<file path="src/rtl/imm_ext_pipe_pkg.sv">
// imm_ext_pipe_pkg
// Shared CPU control encodings for the immediate-extension path, plus the
// fixed geometry of the result buffer.
//   ext_op_e : extension-mode encoding carried on in_op
//   DEPTH    : result buffer entry count (fixed, not a module parameter)
//   PTR_W    : buffer pointer width
//   CNT_W    : occupancy counter width (holds 0..DEPTH)
package imm_ext_pipe_pkg;

   typedef enum logic [1:0] {
      EXT_ZERO = 2'b00,
      EXT_SIGN = 2'b01,
      EXT_HIGH = 2'b10,
      EXT_BOFF = 2'b11
   } ext_op_e;

   localparam int DEPTH = 2;
   localparam int PTR_W = 1;
   localparam int CNT_W = 2;

endpackage

</file>
<file path="src/rtl/imm_ext_core.sv">
// imm_ext_core
// Pure combinational immediate extension.
//   in_imm  [IN_W-1:0]  raw immediate field
//   in_op   [1:0]       extension mode (ext_op_e)
//   result  [OUT_W-1:0] extended word
module imm_ext_core
   import imm_ext_pipe_pkg::*;
#(
   parameter int IN_W  = 16,
   parameter int OUT_W = 32
) (
   input  logic [IN_W-1:0]  in_imm,
   input  logic [1:0]       in_op,
   output logic [OUT_W-1:0] result
);

   logic [OUT_W-1:0] sext;

   assign sext = {{(OUT_W-IN_W){in_imm[IN_W-1]}}, in_imm};

   always_comb begin
      result = '0;
      case (ext_op_e'(in_op))
         EXT_ZERO: result = {{(OUT_W-IN_W){1'b0}}, in_imm};
         EXT_SIGN: result = sext;
         EXT_HIGH: result = {in_imm, {(OUT_W-IN_W){1'b0}}};
         // Word-aligned branch offset; bits shifted past the top are dropped.
         EXT_BOFF: result = sext << 2;
      endcase
   end

endmodule

</file>
<file path="src/rtl/imm_ext_pipe.sv">
// imm_ext_pipe
// Extends an immediate at acceptance and holds the result in a two-entry
// FIFO with valid/ready handshakes on both sides.
//   clk       clock, rising edge
//   reset     synchronous, active-low
//   in_valid  upstream offer          in_ready  can accept this cycle
//   in_imm    raw immediate           in_op     extension mode
//   out_valid head entry valid        out_ready downstream consumes
//   out_data  head entry              flush     drop all buffered results
module imm_ext_pipe
   import imm_ext_pipe_pkg::*;
#(
   parameter int IN_W  = 16,
   parameter int OUT_W = 32
) (
   input  logic             clk,
   input  logic             reset,
   input  logic             in_valid,
   output logic             in_ready,
   input  logic [IN_W-1:0]  in_imm,
   input  logic [1:0]       in_op,
   output logic             out_valid,
   input  logic             out_ready,
   output logic [OUT_W-1:0] out_data,
   input  logic             flush
);

   logic [OUT_W-1:0] mem [DEPTH];
   logic [PTR_W-1:0] wr_ptr;
   logic [PTR_W-1:0] rd_ptr;
   logic [CNT_W-1:0] count;
   logic [OUT_W-1:0] ext_word;
   logic             accept;
   logic             consume;

   imm_ext_core #(
      .IN_W  (IN_W),
      .OUT_W (OUT_W)
   ) u_core (
      .in_imm (in_imm),
      .in_op  (in_op),
      .result (ext_word)
   );

   // Handshake flags come only from the registered count, so there is no
   // combinational path from out_ready to in_ready.
   assign in_ready  = (count != CNT_W'(DEPTH));
   assign out_valid = (count != '0);
   assign out_data  = mem[rd_ptr];

   assign accept  = in_valid & in_ready;
   assign consume = out_valid & out_ready;

   always_ff @(posedge clk) begin
      if (!reset) begin
         count  <= '0;
         wr_ptr <= '0;
         rd_ptr <= '0;
         for (int i = 0; i < DEPTH; i++) mem[i] <= '0;
      end else if (flush) begin
         // Realign the pointers so the next accept lands at the head.
         count  <= '0;
         wr_ptr <= '0;
         rd_ptr <= '0;
      end else begin
         if (accept) begin
            mem[wr_ptr] <= ext_word;
            wr_ptr      <= wr_ptr + 1'b1;
         end
         if (consume) rd_ptr <= rd_ptr + 1'b1;
         case ({accept, consume})
            2'b10:   count <= count + 1'b1;
            2'b01:   count <= count - 1'b1;
            default: count <= count;
         endcase
      end
   end

endmodule

</file>
<file path="config.mk">
export PLATFORM = asap7
export DESIGN_NAME = imm_ext_pipe
export DESIGN_NICKNAME = d
export VERILOG_FILES = /design/src/rtl/imm_ext_pipe_pkg.sv /design/src/rtl/imm_ext_core.sv /design/src/rtl/imm_ext_pipe.sv
export SDC_FILE = /design/constraint.sdc
export NUM_CORES = 1
export LEC_CHECK = 0
export BUFFER_PORTS_ARGS = -buffer_cell BUFx4_ASAP7_75t_R
export CORE_AREA = 1 1 11.7 11.9
export CORNER = TC
export CTS_BUF_LIST = BUFx8_ASAP7_75t_R
export DETAILED_ROUTE_END_ITERATION = 7
export DIE_AREA = 0 0 12.7 12.9
export GPL_TIMING_DRIVEN = 0
export PLACE_DENSITY = 0.85
export REMOVE_ABC_BUFFERS = 1
export SYNTH_ARGS = -nofsm -noshare
export SYNTH_HDL_FRONTEND = slang
export SYNTH_SLANG_ARGS = --single-unit
</file>
<file path="constraint.sdc">
# times in ps, capacitances in fF
create_clock -name clk -period 570 [get_ports clk]
set_input_delay 171 -clock clk [delete_from_list [all_inputs] [get_ports clk]]
set_output_delay 171 -clock clk [all_outputs]
set_load 5 [all_outputs]
</file>
==> results of run 1 <==
==> logic make-up (layout without fill, tap and decap cells) <==
kind of cell	Yosys count	count (layout)
XOR/XNOR	1	1
flip-flops	69	69
AO/OA/AOI/OAI	139	139
buffers and inverters	120	145
AND/OR/NAND/NOR	177	177
==> path summary, 6_finish.rpt <==
check | from | to | slack, ps
min | rd_ptr | flip-flop | 74
min reg2reg | rd_ptr | flip-flop | 74
max | wr_ptr | mem[0][9] | 64
max reg2reg | wr_ptr | mem[0][9] | 64
==> power by group <==
group / total [uW] / internal [uW] / switching, uW
clock: 118 / 66.8 / 51.2
combinational: 61.4 / 28.6 / 32.7
sequential: 154 / 150 / 4.28
total: 334 / 246 / 88.2
==> stage by stage <==
stage	util [%]	std cells	area, um^2
2_1_floorplan	-	457	56.67
3_3_place_gp	56.33	593	64.72
3_5_place_dp	56.80	595	65.26
4_1_cts	58.68	611	67.42
5_1_grt	58.69	611	67.43
6_report	58.69	611	67.43
==> critical path: cells and delay by family (launching register included) <==
kind	cells	cell delay (ps)
compound gates	1	59
buf+inv	1	124
flops	1	169
simple gates	1	135
==> routing by layer <==
layer	part of all wire, %	wire, um
M2	35	405
M3	50	578
M4	11	127
M5	3.1	35
M6	0	0
M7	0	0
==> state kept, by name, indices dropped and copies added, names as in the netlist, named ones only <==
register / flops
rd_ptr: 1
mem: 64
wr_ptr: 1
count: 2
==> cell usage after synthesis, drive strengths merged (3+ instances only) <==
master / number / area [um^2]
AO22: 14 / 1.837
BUF: 49 / 4.330
OR3: 3 / 0.2624
AO21: 68 / 6.853
AND2: 72 / 6.415
AO31: 14 / 3.266
OA21: 37 / 3.776
INV: 71 / 3.164
AND3: 4 / 0.3499
NAND2: 35 / 3.062
DFFHQN: 69 / 20.12
AND5: 4 / 0.4666
AND4: 58 / 5.919
==> area by class of cell <==
class                      count  area [um^2]  share of cell area (%)
clock inverter                 5       0.2333                  0.3459
sequential                    69        20.14                   29.86
multi-input combinational    317        33.39                   49.51
clock buffer                  11        1.925                   2.854
timing repair buffer          58        6.240                   9.254
inverter                      71        3.178                   4.714
tap                           80        2.333                   3.459
==> results.ini, run 1 <==
[routing]
viasPerCell = 7.105
detailroute.via_count = 4341
detail_route.first_pass.iterations = 4
post_drt_wl_per_cell_um = 1.877
drc_errors = 0
remaining_number_of_nets_flagged_by_the_antenna_check_after_routing = 0
drt-total-wl_um = 1147
dr.first_iter.drc_count = 76

[clock_tree]
tritoncts_clock_tree = done
cts_max_path_buffers = 2
path_clk_slew_ps = 15
ctsHtreeMaxLevel = 3
cts_inserted_buffers = 9
setup_bufs_post_cts = 0
cts_hold_repair.buffers = 0
resize_count_post_cts = 0
cts.sinks = 69
clkLatencyLatePin_ps = 53
cts.root.buffer_cell = BUFx8_ASAP7_75t_R

[yosys]
synth_compound_gate_area_share_pct = 27.32
yosys.area_share.xor_xnor_pct = 0.2629
post_synth_instance_area_um2 = 61.00
synth_async_sr_flop_share_pct = 0
syn_area_per_cell_um2 = 0.1206
main_combinational_cell_family_by_area_after_synthesis = compound AO/OA/AOI/OAI gates
simple_gate_share_of_the_synthesized_area_pct = 27.15
synth_seq_cells = 69
ys.flop_type = DFFHQNx1_ASAP7_75t_R
synth-warning-count = 1
adder_and_majority_gate_portion_of_the_synthesized_area_pct = 0
synth.yosys.seq_area_share_pct = 32.98
syn_inst = 506
synth.distinct_cells = 24

[worst_setup_path]
timing.critical_path.slowest_stage_cell = DFFHQNx1_ASAP7_75t_R
timing.critical_path.fanout_max = 36
cpPeakStageDelay_ps = 169
kind_of_capture_point_of_the_worst_setup_path = flip-flop
startpoint_type = flip-flop
crit_chain = INVx2, OR3x1, AO21x2
worst-endpoint-required_ps = 617
crit_type = reg -> reg
worstRegToRegCells = 3
worstPathArrival_ps = 553

[job]
drv.max_cap_violation_count = 0

[timing]
final.min_clock_period_ps = 506.0
slew_at_the_pin_closest_to_its_max_slew_limit_ps = 279.0
totalNegativeSetupSlack_ps = 0
post-route-period-util_pct = 88.77
finalMaxSlewViolations = 0
max_freq_ghz = 1.976
report.final.hold_viol_count = 0
fin_skew_ps = 2.332
finalHoldWorstSlack_ps = 74.35
setup_viol = 0
rsz0062_at_grt = no
postLayoutSetupSlackWorst_ps = 64.00
slew_headroom_pct = 12.82

[power]
power_per_cell_area_nw_per_um2 = 4950
report.power.total_uw = 333.8
ir_drop_mv = 2.286
leakage_uw = 0.07077

[grt]
grt_pass1_wl_um = 1863
grt_start_max_net_pins = 70
globalRoutem2Util_pct = 18.33
grt-busiest-layer = M2
globalRouteTotalUtil_pct = 8.670
grt_pass1_vias = 4206
grt.m3_usage_pct = 18.01
grt.m4_usage_pct = 3.199
grt_overflow_total = 0

[floorplanning]
num_rows = 40
num_io_pins = 57
dieHeight_um = 12.90
floorplan.die_area_um2 = 163.8
die-width_um = 12.70
placeableCoreArea_um2 = 114.9
initial_core_util_pct = 53.10

[cells_and_area]
nets = 549
final_layout_size_suffix_gt1_share_pct = 49.91
fillerInstances = 620
areaGrowthSynthToFinish_pct = 10.54
final_cell_mix = 70 x INVx1_ASAP7_75t_R, 70 x AND2x2_ASAP7_75t_R, 68 x DFFHQNx1_ASAP7_75t_R, 62 x AO21x2_ASAP7_75t_R, 58 x AND4x1_ASAP7_75t_R
antenna_cells = 0

[place]
dp_worst_setup_slack_ps = 10.30
hpwl_after_detailed_placement_um = 702.2
gp_congestion = 0.5354
port_buffers = 56

[hold_path]
timing.hold.worst.class = reg -> reg
min_delay_path_depth = 2

[run_status]
status = finished clean

No activity file was read; power rests on OpenSTA's default activity.
==> inputs of run 2 (changes only) <==
Settings changed: ABC_AREA set to 1, CORE_AREA 1 1 11.7 11.9 to 1 1 10.9 11.1, DIE_AREA 0 0 12.7 12.9 to 0 0 11.9 12.1, PLACE_DENSITY 0.85 to 0.86, TNS_END_PERCENT set to 5.
==> run 2 against run 1 <==
Compared with the run above: setup slack better by 33 ps; sequential power about the same; power down 1.1%; clock skew up 0.46 ps; first-iteration DRC count up 5.3%; count of clock-buffer cells in the layout down 1; global-route usage down 0.34 points; via count down 22%; flip-flop and latch count unchanged; synthesized area down 14%; core utilization up 3.7 points.
==> results.ini, run 2 <==
[clock_tree]
clkLatencyLatePin_ps = 53  ; about the same
cts.root.buffer_cell = BUFx8_ASAP7_75t_R
cts_inserted_buffers = 9  ; unchanged
resize_count_post_cts = 0  ; unchanged
path_clk_slew_ps = 17  ; +2 ps
tritoncts_clock_tree = done
ctsHtreeMaxLevel = 3  ; unchanged
cts_max_path_buffers = 2  ; unchanged
setup_bufs_post_cts = 0  ; unchanged
cts.sinks = 69  ; unchanged
cts_hold_repair.buffers = 0  ; unchanged

[place]
gp_congestion = 0.5127  ; -4.2%
port_buffers = 56  ; unchanged
hpwl_after_detailed_placement_um = 666  ; -5.2%
post_dp_cell_area_um2 = 58.92  ; -9.7%

[timing]
max_freq_ghz = 2.113  ; +6.9%
post-route-period-util_pct = 83.03  ; -5.7 points
fin_skew_ps = 2.797  ; +0.4643 ps
rsz0062_at_grt = no
slew_at_the_pin_closest_to_its_max_slew_limit_ps = 211.3  ; -67.67 ps
slew_headroom_pct = 33.96  ; +21 points
finalMaxSlewViolations = 0  ; unchanged
totalNegativeSetupSlack_ps = 0  ; unchanged
final.min_clock_period_ps = 473.3  ; -32.75 ps
report.final.hold_viol_count = 0  ; unchanged
finalHoldWorstSlack_ps = 51.59  ; -22.77 ps
setup_viol = 0  ; unchanged

[worst_setup_path]
crit_type = reg -> out
worst-endpoint-required_ps = 399  ; -218 ps
timing.critical_path.fanout_max = 25  ; -31%
kind_of_capture_point_of_the_worst_setup_path = primary output
startpoint_type = flip-flop
timing.critical_path.slowest_stage_cell = DFFHQNx2_ASAP7_75t_R
crit_chain = BUFx12f, BUFx16f, NOR2x1, AO21x1, BUFx4
worstPathArrival_ps = 302  ; -251 ps
cpPeakStageDelay_ps = 102  ; -67 ps

[grt]
globalRouteTotalUtil_pct = 8.333  ; -0.34 points
grt_start_max_net_pins = 34  ; -51%
grt_pass1_vias = 3523  ; -16%
grt_pass1_wl_um = 1545  ; -17%
grt_overflow_total = 0  ; unchanged

[job]
drv.max_cap_violation_count = 0  ; unchanged

[yosys]
syn_area_per_cell_um2 = 0.1265  ; +4.9%
synthDominantAreaCellType = DFFHQNx1_ASAP7_75t_R
synth.area.top_cells = DFFHQNx1_ASAP7_75t_R 39%, OAI21x1_ASAP7_75t_R 19%, NAND2x1_ASAP7_75t_R 12%
post_synth_instance_area_um2 = 52.23  ; -14%
most_used_standard_cells_in_the_synthesized_netlist = 84 x OAI21x1_ASAP7_75t_R, 70 x NAND2x1_ASAP7_75t_R, 69 x DFFHQNx1_ASAP7_75t_R
synth_async_sr_flop_share_pct = 0  ; unchanged
synth-warning-count = 1  ; unchanged
ys.flop_type = DFFHQNx1_ASAP7_75t_R
synth.distinct_cells = 19  ; -21%
synth_seq_cells = 69  ; unchanged
synth.most_common_cell = OAI21x1_ASAP7_75t_R
synth.yosys.seq_area_share_pct = 38.53  ; +5.5 points
yosys.area.top_type_share_pct = 38.53  ; +5.5 points
syn_inst = 413  ; -18%

[routing]
detail_route.first_pass.iterations = 3  ; -1
remaining_number_of_nets_flagged_by_the_antenna_check_after_routing = 0  ; unchanged
dr.first_iter.drc_count = 80  ; +5.3%
post_drt_wl_per_cell_um = 1.688  ; -10%
drc_errors = 0  ; unchanged
detailroute.via_count = 3390  ; -22%
viasPerCell = 6.289  ; -11%
drt-total-wl_um = 910  ; -21%

[floorplanning]
floorplan.die_area_um2 = 144.0  ; -12%
num_io_pins = 57  ; unchanged
die-width_um = 11.90  ; -6.3%
placeableCoreArea_um2 = 98.18  ; -15%
initial_core_util_pct = 53.19  ; +0.096 points
num_rows = 37  ; -7.5%
dieHeight_um = 12.10  ; -6.2%

[cells_and_area]
max_flop_register = mem
antenna_cells = 0  ; unchanged
layout.cell_area.non_filler_um2 = 61.24  ; -9.2%
largest_reg_flops = 64  ; unchanged
post_layout_util_pct = 62.37  ; +3.7 points
layout.cells.most_common = OAI21x1_ASAP7_75t_R
final_cell_mix = 84 x OAI21x1_ASAP7_75t_R, 70 x NAND2x1_ASAP7_75t_R, 68 x DFFHQNx1_ASAP7_75t_R, 56 x BUFx4_ASAP7_75t_R, 55 x INVx1_ASAP7_75t_R
final_layout_size_suffix_gt1_share_pct = 19.35  ; -31 points
areaGrowthSynthToFinish_pct = 17.25
nets = 483  ; -12%
registers_with_the_most_flip_flops = mem (64), count (2)

[power]
leakage_uw = 0.05851  ; -17%
power_per_cell_area_nw_per_um2 = 5394  ; +9.0%
ir_drop_mv = 2.171  ; -5.0%

[run_status]
status = finished clean

[hold_path]
timing.hold.worst.class = reg -> reg

[run 2: final timing paths]
check,cells after the start,slack (ps),startpoint,end
hold / removal,1,52,mem[0][3],mem[0][3]
setup reg to reg,6,247,count[0],mem[1][22]
setup / recovery,5,97,flip-flop,out_data[21]
hold reg to reg,1,52,mem[0][3],mem[0][3]
[run 2: cell type report]
cell class / instances / area (um^2)
Multi-Input combinational cell: 261 / 27.02
Sequential cell: 69 / 20.14
Inverter: 58 / 2.639
Timing Repair Buffer: 61 / 6.969
Fill cell: 526 / 36.95
Clock buffer: 10 / 1.750
Tap cell: 74 / 2.158
Clock inverter: 6 / 0.5686
[run 2: layer usage]
layer	track usage [%]	up-vias	wire, um
M7	0	-	0
M6	0	0	0
M5	2.246	0	27
M4	3.729	39	77
M3	17.59	125	470
M2	16.98	1813	335
M1	-	1413	-
[run 2: logic make-up after synthesis]
logic type	synth area share [%]
flip-flops	38.53
AO/OA/AOI/OAI	29.90
buffers and inverters	9.743
AND/OR/NAND/NOR	21.83
[run 2: power breakdown]
group,total (uW),internal (uW),switching (uW)
registers,154,150,3.89
logic,51.1,19.3,31.8
clock network,125,65.3,60.1
total,330,234,95.8
[run 2: per-stage QoR]
step	worst slack [ps]	std cells	total power, uW
after floorplan	60.86	388	192.4
after global placement	-3.008	518	207.2
after detailed placement	140.7	523	210.1
after CTS	100.3	539	331.5
after global routing	87.21	539	339.3
final	96.74	539	330.3
[run 2: critical path: cells and delay by family, from the launching register on]
| family | cells | cell delay (ps) |
|---|---|---|
| DFF | 1 | 102 |
| AOI/OAI and AO/OA | 1 | 24 |
| and+or+nand+nor | 1 | 13 |
| buffers and inverters | 3 | 98 |
==> inputs of run 3 (changes only) <==
Settings changed: ABC_AREA 1 to 0, CORE_AREA 1 1 10.9 11.1 to 1 1 11.7 11.9, DIE_AREA 0 0 11.9 12.1 to 0 0 12.7 12.9, PLACE_DENSITY 0.86 to 0.88.
Clock period 570 ps to 430 ps, I/O delays scaled along.
==> run 3 against run 2 <==
Compared with the run above: hold slack improved by 22 ps; critical path depth decreased by 1; critical path type is now in -> reg; clock skew increased by 0.33 ps; critical endpoint is now mem[0][1].
==> results.ini, run 3 (synthesis results as in run 1) <==
[floorplanning]
die-width_um = 12.70  ; +6.7%
num_io_pins = 57  ; unchanged
num_rows = 40  ; +8.1%
initial_core_util_pct = 53.10  ; -0.096 points
dieHeight_um = 12.90  ; +6.6%
floorplan.die_area_um2 = 163.8  ; +14%
placeableCoreArea_um2 = 114.9  ; +17%

[cells_and_area]
layout.cells.most_common = AND2x2_ASAP7_75t_R
max_flop_register = mem
nets = 550  ; +14%
largest_reg_flops = 64  ; unchanged
layout.cell_area.non_filler_um2 = 67.74  ; +11%
final_cell_mix = 70 x AND2x2_ASAP7_75t_R, 69 x INVx1_ASAP7_75t_R, 67 x DFFHQNx1_ASAP7_75t_R, 62 x AO21x2_ASAP7_75t_R, 58 x AND4x1_ASAP7_75t_R
final_layout_size_suffix_gt1_share_pct = 50.56  ; +31 points
registers_with_the_most_flip_flops = mem (64), count (2)
antenna_cells = 0  ; unchanged
areaGrowthSynthToFinish_pct = 11.04

[routing]
detail_route.first_pass.iterations = 3  ; unchanged
drt-total-wl_um = 1130  ; +24%
detailroute.via_count = 4310  ; +27%
dr.first_iter.drc_count = 110  ; +38%
remaining_number_of_nets_flagged_by_the_antenna_check_after_routing = 0  ; unchanged
drc_errors = 0  ; unchanged
viasPerCell = 7.042  ; +12%
post_drt_wl_per_cell_um = 1.846  ; +9.4%

[job]
drv.max_cap_violation_count = 0  ; unchanged

[timing]
slew_headroom_pct = 24.07  ; -9.9 points
finalHoldWorstSlack_ps = 73.39  ; +21.80 ps
rsz0062_at_grt = no
fin_skew_ps = 3.123  ; +0.3268 ps
max_freq_ghz = 2.587
final.min_clock_period_ps = 386.5
finalMaxSlewViolations = 0  ; unchanged
setup_viol = 0  ; unchanged
report.final.hold_viol_count = 0  ; unchanged
post-route-period-util_pct = 89.89
slew_at_the_pin_closest_to_its_max_slew_limit_ps = 243.0  ; +31.67 ps

[worst_setup_path]
worst-endpoint-required_ps = 469  ; +70 ps
worst_r2r_startpoint = wr_ptr
startpoint_type = input port
r2r_slack_ps = 44  ; -203 ps
worstPathArrival_ps = 426  ; +124 ps
crit_type = in -> reg
worstRegToRegCells = 3  ; -3
kind_of_capture_point_of_the_worst_setup_path = flip-flop
timing.critical_path.fanout_max = 69  ; +180%
critical_path.reg2reg.endpoint = mem[0][17]

[power]
ir_drop_mv = 3.111  ; +43%
sequentialPowerShare_pct = 45.5  ; -1.1 points
p_switching_uw = 116.3  ; +21%
power.share.switching_pct = 25.88  ; -3.1 points
leakage_uw = 0.07148  ; +22%
power_per_cell_area_nw_per_um2 = 6633  ; +23%
power.combinational.fraction_pct = 18.1  ; +2.6 points
report.power.total_uw = 449.3  ; +36%
clock_power_share_pct = 36.4  ; -1.6 points
cell_internal_pwr_uw = 333.0  ; +42%

[grt]
grt_pass1_wl_um = 1849  ; +20%
grt_overflow_total = 0  ; unchanged
grt_pass1_vias = 4115  ; +17%
grt_start_max_net_pins = 70  ; +110%
globalRouteTotalUtil_pct = 8.564  ; +0.23 points

[clock_tree]
clkLatencyLatePin_ps = 53  ; about the same
ctsHtreeMaxLevel = 3  ; unchanged
path_clk_slew_ps = 15  ; -2 ps
tritoncts_clock_tree = done
cts_max_path_buffers = 2  ; unchanged
cts.sinks = 69  ; unchanged
cts_inserted_buffers = 9  ; unchanged
cts.root.buffer_cell = BUFx8_ASAP7_75t_R

[run_status]
status = finished clean

[hold_path]
min_delay_path_depth = 2  ; +1
hold_path.startpoint = rd_ptr
timing.hold.worst.class = reg -> reg

[place]
post_dp_cell_area_um2 = 65.32  ; +11%
port_buffers = 56  ; unchanged
gp_congestion = 0.5327  ; +3.9%
hpwl_after_detailed_placement_um = 699.4  ; +5.0%

run 3: stage by stage:
step,std cells,TNS (ps),util (%),setup slack (ps)
floorplan,457,-1142,-,-25.96
global placement,593,-7329,56.33,-129.1
detailed placement,595,-4349,56.85,-129.2
CTS,611,0,58.87,3.261
global route,612,0,58.96,35.66
finish,612,0,58.96,43.47
run 3: critical path, cell delays in order:
cell                delay (ps)
BUFx4_ASAP7_75t_R           53
AND2x2_ASAP7_75t_R         126
AND5x1_ASAP7_75t_R          63
AO21x2_ASAP7_75t_R          19
run 3: final cells by class:
cell class	instances	area (um^2)
repair buffers	59	6.386
inverters	71	3.178
clock inverters	4	0.1895
fillers	621	47.15
multi-input cells	317	33.40
clock buffers	12	2.100
well taps	80	2.333
flip-flops and latches	69	20.15
run 3: routing by layer:
metal	track usage, %	vias up	wire, um
M1	-	1750	-
M2	18.66	2261	414
M3	17.65	253	567
M4	2.405	46	109
M5	3.004	0	39
M6	0	0	0
M7	0	-	0
run 3: repair_timing:
action                     in CTS  in global routing
setup buffers                   0                  1
pin swaps                       0                  0
setup endpoints to repair      64                 43
hold buffers                    0                  0
resized for setup               2                  1
cloned                          0                  0
run 3: worst max-delay path by stage:
stage / from / to / slack [ps]
6_report: reset / mem[0][1] / 43
2_1_floorplan: flip-flop / out_data[0] / -26
3_3_place_gp: wr_ptr / mem[0][11] / -129
4_1_cts: flip-flop / out_data[10] / 3
3_5_place_dp: wr_ptr / mem[0][17] / -129
5_1_grt: wr_ptr / mem[0][27] / 36
run 3: power groups by stage:
| stage | combinational [uW] | clock, uW | sequential [uW] |
|---|---|---|---|
| floorplan | 54.2 | 0 | 210 |
| global placement | 79.6 | 0 | 211 |
| detailed placement | 81.0 | 0 | 211 |
| CTS | 81.2 | 165 | 205 |
| global route | 84.8 | 171 | 205 |
| finish | 81.5 | 163 | 204 |
